## src/rtl/rpu_ibd_pkt_tracker_pkg.sv

```systemverilog
// nou_ibd_pkg: shared definitions for the inbound packet tracker.
// Holds flit type codes, error codes, context states and the header
// field layout of a HEAD flit payload. NoC width macros get defaults
// here when the surrounding build has not already supplied them.
`ifndef NOU_FLIT_SZ_WIDTH
`define NOU_FLIT_SZ_WIDTH 12
`endif
`ifndef NOU_TID_WIDTH
`define NOU_TID_WIDTH 8
`endif
`ifndef NOU_TYPE_WIDTH
`define NOU_TYPE_WIDTH 2
`endif
`ifndef NOU_NOC_DATA_WIDTH
`define NOU_NOC_DATA_WIDTH 128
`endif

package nou_ibd_pkg;

  localparam int TID_W  = `NOU_TID_WIDTH;
  localparam int TYPE_W = `NOU_TYPE_WIDTH;
  localparam int DATA_W = `NOU_NOC_DATA_WIDTH;

  // Flit type codes; code 0 is reserved and ignored by the tracker
  localparam logic [TYPE_W-1:0] FLIT_HEAD = TYPE_W'(1);
  localparam logic [TYPE_W-1:0] FLIT_BODY = TYPE_W'(2);
  localparam logic [TYPE_W-1:0] FLIT_TAIL = TYPE_W'(3);

  typedef enum logic [1:0] {
    ERR_DUP_HEAD = 2'b00,
    ERR_ORPHAN   = 2'b01,
    ERR_LENGTH   = 2'b10
  } err_code_e;

  typedef enum logic {
    CTX_IDLE   = 1'b0,
    CTX_ACTIVE = 1'b1
  } ctx_state_e;

  // Header bit positions inside a HEAD flit payload
  localparam int LOCAL_TILE_LSB = 0;
  localparam int LOCAL_TILE_W   = 10;
  localparam int DST_TILE_LSB   = 10;
  localparam int DST_TILE_W     = 10;
  localparam int FLIT_NUM_LSB   = 20;
  localparam int FLIT_NUM_W     = 12;
  localparam int HDR_SIZE_LSB   = 32;
  localparam int HDR_SIZE_W     = 8;
  localparam int DATA_SIZE_LSB  = 40;
  localparam int DATA_SIZE_W    = 6;
  localparam int PKT_ID_LSB     = 64;
  localparam int PKT_ID_W       = 32;

  typedef struct packed {
    logic [PKT_ID_W-1:0]     pkt_id;
    logic [DATA_SIZE_W-1:0]  data_size;
    logic [HDR_SIZE_W-1:0]   header_size;
    logic [FLIT_NUM_W-1:0]   flit_num;
    logic [DST_TILE_W-1:0]   dst_tile_id;
    logic [LOCAL_TILE_W-1:0] local_tile_id;
  } hdr_fields_t;

endpackage

```

## src/rtl/rpu_ibd_pkt_tracker_ctx.sv

```systemverilog
// rpu_ibd_ctx: one packet context (IDLE/ACTIVE FSM, remaining-flit
// counter, stored tid). Emits combinational event strobes for the flit
// being accepted this cycle; the top registers them.
`ifndef NOU_FLIT_SZ_WIDTH
`define NOU_FLIT_SZ_WIDTH 12
`endif

module rpu_ibd_ctx
  import nou_ibd_pkg::*;
#(
  parameter int CNT_W = `NOU_FLIT_SZ_WIDTH
) (
  input  logic                  clk,
  input  logic                  rst,
  input  logic                  flit_acc,
  input  logic [TYPE_W-1:0]     flit_type,
  input  logic [FLIT_NUM_W-1:0] flit_num,
  input  logic [TID_W-1:0]      flit_tid,
  output logic                  busy,
  output logic [TID_W-1:0]      tid,
  output logic                  hdr_ev,
  output logic                  done_ev,
  output logic                  err_ev,
  output err_code_e             err_code_ev
);

  ctx_state_e       state_reg, state_next;
  logic [CNT_W-1:0] remaining_reg, remaining_next;
  logic [TID_W-1:0] tid_reg, tid_next;

  // Context state, counter and tid registers
  always_ff @(posedge clk) begin
    if (rst) begin
      state_reg     <= CTX_IDLE;
      remaining_reg <= '0;
      tid_reg       <= '0;
    end else begin
      state_reg     <= state_next;
      remaining_reg <= remaining_next;
      tid_reg       <= tid_next;
    end
  end

  // Next-state and event decode for the flit accepted this cycle
  always_comb begin
    state_next     = state_reg;
    remaining_next = remaining_reg;
    tid_next       = tid_reg;
    hdr_ev         = 1'b0;
    done_ev        = 1'b0;
    err_ev         = 1'b0;
    err_code_ev    = ERR_DUP_HEAD;
    if (flit_acc) begin
      case (flit_type)
        FLIT_HEAD: begin
          // A head on a live context abandons the old packet
          hdr_ev   = 1'b1;
          tid_next = flit_tid;
          if (state_reg == CTX_ACTIVE) begin
            err_ev      = 1'b1;
            err_code_ev = ERR_DUP_HEAD;
          end
          if (flit_num >= FLIT_NUM_W'(2)) begin
            state_next     = CTX_ACTIVE;
            remaining_next = CNT_W'(flit_num - FLIT_NUM_W'(1));
          end else begin
            // Single-flit packet completes on its head
            state_next     = CTX_IDLE;
            remaining_next = '0;
            done_ev        = 1'b1;
          end
        end
        FLIT_BODY: begin
          if (state_reg == CTX_IDLE) begin
            err_ev      = 1'b1;
            err_code_ev = ERR_ORPHAN;
          end else if (remaining_reg == CNT_W'(1)) begin
            // Body where only the tail was still expected
            err_ev         = 1'b1;
            err_code_ev    = ERR_LENGTH;
            state_next     = CTX_IDLE;
            remaining_next = '0;
          end else if (remaining_reg != '0) begin
            remaining_next = remaining_reg - CNT_W'(1);
          end
        end
        FLIT_TAIL: begin
          if (state_reg == CTX_IDLE) begin
            err_ev      = 1'b1;
            err_code_ev = ERR_ORPHAN;
          end else begin
            state_next     = CTX_IDLE;
            remaining_next = '0;
            if (remaining_reg == CNT_W'(1)) begin
              done_ev = 1'b1;
            end else begin
              err_ev      = 1'b1;
              err_code_ev = ERR_LENGTH;
            end
          end
        end
        default: ;
      endcase
    end
  end

  assign busy = (state_reg == CTX_ACTIVE);
  assign tid  = tid_reg;

endmodule

```

## src/rtl/rpu_ibd_pkt_tracker.sv

```systemverilog
// rpu_ibd_pkt_tracker: tracks inbound NoC packets per transaction
// context, reporting headers, completions and protocol errors one cycle
// after the flit is accepted.
// Optional feature macro RPU_IBD_ERR_CNT_EN adds a saturating err_cnt.
`ifndef NOU_FLIT_SZ_WIDTH
`define NOU_FLIT_SZ_WIDTH 12
`endif

module rpu_ibd_pkt_tracker
  import nou_ibd_pkg::*;
#(
  parameter int NUM_CTX = 4,
  parameter int CNT_W   = `NOU_FLIT_SZ_WIDTH
) (
  input  logic                       clk,
  input  logic                       rst,
  input  logic                       id_valid,
  input  logic                       id_ready,
  input  logic [TID_W-1:0]           id_dat_tid,
  input  logic [TYPE_W-1:0]          id_dat_type,
  input  logic [DATA_W-1:0]          id_dat_data,
  output logic                       hdr_vld,
  output logic [$clog2(NUM_CTX)-1:0] hdr_ctx,
  output logic [TID_W-1:0]           hdr_tid,
  output logic [LOCAL_TILE_W-1:0]    hdr_local_tile_id,
  output logic [DST_TILE_W-1:0]      hdr_dst_tile_id,
  output logic [PKT_ID_W-1:0]        hdr_pkt_id,
  output logic [HDR_SIZE_W-1:0]      hdr_header_size,
  output logic [DATA_SIZE_W-1:0]     hdr_data_size,
  output logic [FLIT_NUM_W-1:0]      hdr_flit_num,
  output logic                       pkt_done,
  output logic [$clog2(NUM_CTX)-1:0] pkt_done_ctx,
  output logic                       err_vld,
  output logic [1:0]                 err_code,
`ifdef RPU_IBD_ERR_CNT_EN
  output logic [15:0]                err_cnt,
`endif
  output logic [NUM_CTX-1:0]         ctx_busy
);

  localparam int IDX_W = $clog2(NUM_CTX);

  logic                           flit_acc;
  logic [IDX_W-1:0]               ctx_idx;
  logic [NUM_CTX-1:0]             hdr_ev_vec, done_ev_vec, err_ev_vec;
  logic [NUM_CTX-1:0][1:0]        err_code_vec;
  logic [NUM_CTX-1:0][TID_W-1:0]  ctx_tid_vec;
  logic [1:0]                     err_code_any;
  hdr_fields_t                    hdr_dec;

  logic             hdr_vld_reg, pkt_done_reg, err_vld_reg;
  logic [1:0]       err_code_reg;
  logic [IDX_W-1:0] hdr_ctx_reg, pkt_done_ctx_reg;
  hdr_fields_t      hdr_reg;

  assign flit_acc = id_valid & id_ready;
  assign ctx_idx  = id_dat_tid[IDX_W-1:0];

  // Upper tid bits alias onto the same context by design
  for (genvar gi = 0; gi < NUM_CTX; gi++) begin : g_ctx
    rpu_ibd_ctx #(
      .CNT_W(CNT_W)
    ) u_ctx (
      .clk        (clk),
      .rst        (rst),
      .flit_acc   (flit_acc && (ctx_idx == IDX_W'(gi))),
      .flit_type  (id_dat_type),
      .flit_num   (id_dat_data[FLIT_NUM_LSB +: FLIT_NUM_W]),
      .flit_tid   (id_dat_tid),
      .busy       (ctx_busy[gi]),
      .tid        (ctx_tid_vec[gi]),
      .hdr_ev     (hdr_ev_vec[gi]),
      .done_ev    (done_ev_vec[gi]),
      .err_ev     (err_ev_vec[gi]),
      .err_code_ev(err_code_vec[gi])
    );
  end

  // Only one context sees a flit per cycle, so pick the erroring one
  always_comb begin
    err_code_any = '0;
    for (int i = 0; i < NUM_CTX; i++) begin
      if (err_ev_vec[i]) err_code_any = err_code_vec[i];
    end
  end

  // Slice header fields out of the incoming payload
  always_comb begin
    hdr_dec               = '0;
    hdr_dec.local_tile_id = id_dat_data[LOCAL_TILE_LSB +: LOCAL_TILE_W];
    hdr_dec.dst_tile_id   = id_dat_data[DST_TILE_LSB +: DST_TILE_W];
    hdr_dec.flit_num      = id_dat_data[FLIT_NUM_LSB +: FLIT_NUM_W];
    hdr_dec.header_size   = id_dat_data[HDR_SIZE_LSB +: HDR_SIZE_W];
    hdr_dec.data_size     = id_dat_data[DATA_SIZE_LSB +: DATA_SIZE_W];
    hdr_dec.pkt_id        = id_dat_data[PKT_ID_LSB +: PKT_ID_W];
  end

  // Register event pulses and hold header fields until the next head
  always_ff @(posedge clk) begin
    if (rst) begin
      hdr_vld_reg      <= 1'b0;
      pkt_done_reg     <= 1'b0;
      err_vld_reg      <= 1'b0;
      err_code_reg     <= '0;
      hdr_ctx_reg      <= '0;
      pkt_done_ctx_reg <= '0;
      hdr_reg          <= '0;
    end else begin
      hdr_vld_reg  <= |hdr_ev_vec;
      pkt_done_reg <= |done_ev_vec;
      err_vld_reg  <= |err_ev_vec;
      err_code_reg <= err_code_any;
      if (|hdr_ev_vec) begin
        hdr_reg     <= hdr_dec;
        hdr_ctx_reg <= ctx_idx;
      end
      if (|done_ev_vec) pkt_done_ctx_reg <= ctx_idx;
    end
  end

`ifdef RPU_IBD_ERR_CNT_EN
  logic [15:0] err_cnt_reg;

  // Saturating count of reported errors, updated alongside err_vld
  always_ff @(posedge clk) begin
    if (rst) begin
      err_cnt_reg <= '0;
    end else if ((|err_ev_vec) && (err_cnt_reg != 16'hFFFF)) begin
      err_cnt_reg <= err_cnt_reg + 16'd1;
    end
  end

  assign err_cnt = err_cnt_reg;
`endif

  // Payload bits outside the header layout are not needed here
  logic unused_data;
  assign unused_data = ^{id_dat_data[DATA_W-1:PKT_ID_LSB+PKT_ID_W],
                         id_dat_data[PKT_ID_LSB-1:DATA_SIZE_LSB+DATA_SIZE_W]};

  assign hdr_vld           = hdr_vld_reg;
  assign hdr_ctx           = hdr_ctx_reg;
  assign hdr_tid           = ctx_tid_vec[hdr_ctx_reg];
  assign hdr_local_tile_id = hdr_reg.local_tile_id;
  assign hdr_dst_tile_id   = hdr_reg.dst_tile_id;
  assign hdr_pkt_id        = hdr_reg.pkt_id;
  assign hdr_header_size   = hdr_reg.header_size;
  assign hdr_data_size     = hdr_reg.data_size;
  assign hdr_flit_num      = hdr_reg.flit_num;
  assign pkt_done          = pkt_done_reg;
  assign pkt_done_ctx      = pkt_done_ctx_reg;
  assign err_vld           = err_vld_reg;
  assign err_code          = err_code_reg;

endmodule

```

## config.mk

```make
export PLATFORM = asap7
export DESIGN_NAME = rpu_ibd_pkt_tracker
export DESIGN_NICKNAME = d
export VERILOG_FILES = /design/src/rtl/rpu_ibd_pkt_tracker_pkg.sv /design/src/rtl/rpu_ibd_pkt_tracker_ctx.sv /design/src/rtl/rpu_ibd_pkt_tracker.sv
export SDC_FILE = /design/constraint.sdc
export NUM_CORES = 1
export LEC_CHECK = 0
export ABC_AREA = 1
export BUFFER_PORTS_ARGS = -buffer_cell BUFx3_ASAP7_75t_R
export CELL_PAD_IN_SITES_DETAIL_PLACEMENT = 1
export CELL_PAD_IN_SITES_GLOBAL_PLACEMENT = 1
export CORE_MARGIN = 1
export CORE_UTILIZATION = 40
export CORNER = TC
export CTS_CLUSTER_DIAMETER = 50
export DETAILED_ROUTE_END_ITERATION = 8
export GPL_TIMING_DRIVEN = 0
export PLACE_DENSITY = 0.87
export SLEW_MARGIN = 20
export SYNTH_ARGS = -nofsm -noshare
export SYNTH_HDL_FRONTEND = slang
export SYNTH_HIERARCHICAL = 1
export SYNTH_MINIMUM_KEEP_SIZE = 0
export SYNTH_SLANG_ARGS = --single-unit
```

## constraint.sdc

```tcl
# times in ps, capacitances in fF
create_clock -name clk -period 280 [get_ports clk]
set_input_delay 28 -clock clk [delete_from_list [all_inputs] [get_ports clk]]
set_output_delay 28 -clock clk [all_outputs]
set_load 1 [all_outputs]
```

==> reports/results.txt <==
Hold Crit Depth - 5
Post-synth top cells - INVx1 (196), OAI21x1 (181), DFFHQNx1 (171)
Clock transition at the registers of the reported paths - 19 ps
Power, Total - 0.00191 W
Iter 0 DRT Violations - 233
Tmin final - 286 ps
Lkg Pwr - 241 nW
Starting Density - 40.4%
Worst path cell trace - INVx2 -> NAND2x1 -> NOR2x1 -> AND3x4 -> AO21x1 -> AND2x2 -> NOR2x1 -> BUFx3 -> AO21x1 -> AOI21x1
Total core area - 423 sq um
Maximum VDD drop - 0.00505 V
Via density - 6.91
Hold Path Class - in -> reg
Clock Skew - 6.00 ps
Drc violations - 0
Global route overflow - 0
Worst Path Max Fanout - 5
Root Driver - BUFx4
Die Height - 22.7 um
Average size of a mapped cell - 0.122 sq um
Path depth of the worst reg2reg path - 10
Seq cells post-synth - 171
First-pass DRT Iterations - 4
CTS Buf Count - 17
DIE AREA - 515 sq um
Failing checks - setup timing
Final count of negative-setup-slack endpoints - 13
H-Tree Depth - 4
First-pass GRT wire length - 7500 um
Die width - 22.7 um
Top FF cell, synth - DFFHQNx1
Nets@finish - 2,090
Yosys Warn Count - 36
FF-to-FF End - pkt_done_ctx[1]$_SDFFE_PP0P_
Area Overhead vs Synth - 33.3%
Site row count - 76
Sequential element share of the synthesized area - 29.1%
Async SR Flop Fraction - 0%
# diodes - 0
Longest Clk Path Bufs - 2
P per Cell Area - 8400 nW/um^2
Max Freq - 3.50 GHz
Setup CP Type - reg -> reg
Area leader, netlist - DFFHQNx1
Mapped Cells - 1,403
Worst EP arrival - 359 ps
Fin Hold WS - 8.42 ps
Worst rel slew slack - 65.6%
Max FFs per register - 48
Vias - 14.6k
Worst Tran Pin Value - 110 ps
WP data required - 353 ps
HP Start - id_dat_data[20]
Detailed-route wire length - 5010 um
Largest net degree at the start of global routing - 17
Most common cell in the synthesized netlist - INVx1
Fin. max-slew vios - 0
Worst flop-to-flop path startpoint - g_ctx[3].u_ctx/remaining_reg[0]$_SDFFE_PP0P_
WL/cell - 2.37 um
Slowest stage delay, CP - 70 ps
CP max stage cell - DFFHQNx1
Outcome - finished, violations left
Worst-skew pair later-pin latency - 89 ps
Max Cap Viol - 0
PnR worst setup slack - -5.58 ps
Netlist Area Pre-Place - 171 sq um
Total GRT Usage - 11.5%
Type of origin of the critical path - register
Syn_nets - 1,545
Worst hold path endpoint - g_ctx[1].u_ctx/remaining_reg[0]$_SDFFE_PP0P_
Port Buffers - 189
TritonCTS clock tree - done
Final Hold Fails - 0
CTS Sinks - 171
Num ports - 241
GP Congestion - 0.571
Crit share post-route - 102%
R2R Setup Slk - -6 ps
Post-synth top area share - 29.1%
Vias in the first global route - 14.4k
Synth unique cells - 34
RSZ-0062 raised after global routing - true
Ranking of synthesized cells by area - DFFHQNx1 (29%), OAI21x1 (12%), NOR2x1 (8.5%)
Setup crit end kind - register
Antenna Nets Post-Route - 0
Detailed Place HPWL - 3070 um
Share of layout cells above drive strength 1 - 46.5%
## how the worst max path moves through the flow
stage | to | slack [ps] | from | depth (start not counted)
6_report | pkt_done_ctx[1]$_SDFFE_PP0P_ | -6 | g_ctx[3].u_ctx/remaining_reg[0]$_SDFFE_PP0P_ | 10
5_1_grt | hdr_tid[5] | -16 | hdr_ctx[0]$_SDFFE_PP0P_ | 6
4_1_cts | hdr_tid[1] | -9 | hdr_ctx[0]$_SDFFE_PP0P_ | 6
3_5_place_dp | hdr_dst_tile_id[9]$_SDFFE_PP0P_ | -90 | id_dat_tid[1] | 11
3_3_place_gp | hdr_pkt_id[31]$_SDFFE_PP0P_ | -87 | id_dat_tid[1] | 11
2_1_floorplan | err_code[0]$_SDFF_PP0_ | -6 | g_ctx[1].u_ctx/remaining_reg[6]$_SDFFE_PP0P_ | 9
## routing by layer
metal | wire (um) | up-vias | GRT usage [%] | part of all wire (%)
M1 | - | 5622 | - | -
M2 | 1710 | 8052 | 23.0 | 34
M3 | 2740 | 756 | 26.2 | 55
M4 | 360 | 163 | 2.34 | 7.2
M5 | 198 | 0 | 3.55 | 4.0
M6 | 0 | 0 | 0 | 0
M7 | 0 | - | 0 | 0
## logic make-up (layout without fill, tap and decap cells)
group | after synthesis | after routing | synth area share [%]
compound gates | 366 | 366 | 23.9
flops | 171 | 171 | 29.1
simple gates | 564 | 564 | 34.1
buf+inv | 272 | 830 | 10.1
xor+xnor | 30 | 30 | 2.81
## worst max-delay path, delay by kind of cell (launching register included)
kind / cells / cell delay, ps
AND/OR/NAND/NOR: 5 / 101
AO/OA/AOI/OAI: 3 / 55
buffers and inverters: 2 / 42
flip-flops: 1 / 70
## cell usage in the layout, fill, tap and decap left out, types with 7 or more instances in the layout
master / count
BUFx3: 291
BUFx2: 260
INVx1: 190
OAI21x1: 181
DFFHQNx1: 167
NOR2x1: 162
AND3x1: 93
NAND2x1: 80
NOR2x2: 77
AO21x1: 55
AOI21x1: 50
OA21x2: 38
NAND2x2: 38
OA211x2: 32
AND2x2: 30
OR3x1: 26
XOR2x2: 20
BUFx6f: 17
INVx2: 17
BUFx10: 17
BUFx12f: 14
NAND3x1: 14
NOR3x1: 10
XNOR2x2: 10
OR4x1: 8
OAI22x1: 7
## power by group
| group | total, W | internal [W] | switching (W) |
|---|---|---|---|
| combinational | 0.000456 | 0.000218 | 0.000239 |
| sequential | 0.000768 | 0.000754 | 0.0000134 |
| clock | 0.000691 | 0.000367 | 0.000324 |
## timing repair
item	CTS	global route
hold buffers	235	1
resized for setup	31	15
pin swaps	30	32
setup endpoints to repair	78	83
gates cloned	0	1
hold endpoints to repair	134	1
setup buffers	45	55
## cell type report
| type | count | area, sq um |
|---|---|---|
| multi-input combinational | 960 | 106 |
| timing repair buffer | 526 | 43.0 |
| tap | 152 | 4.43 |
| clock buffer | 21 | 4.56 |
| inverter | 213 | 9.84 |
| sequential | 171 | 49.9 |
| buffer | 59 | 8.02 |
| clock inverter | 11 | 1.78 |
| fill | 3038 | 195 |
## metrics by stage
stage / setup TNS [ps] / std cells / setup slack [ps] / utilization, % / instance area [sq um]
finish: -25.5 / 2113 / -5.58 / 53.9 / 228
global route: -206 / 2113 / -16.5 / 53.9 / 228
CTS: -61.7 / 2056 / -8.80 / 52.5 / 222
detailed placement: -8187 / 1744 / -90.1 / 45.7 / 194
global placement: -7892 / 1744 / -87.1 / 45.7 / 194
floorplan: -433 / 1403 / -6.22 / - / 173
No activity file was read; power rests on OpenSTA's default activity.
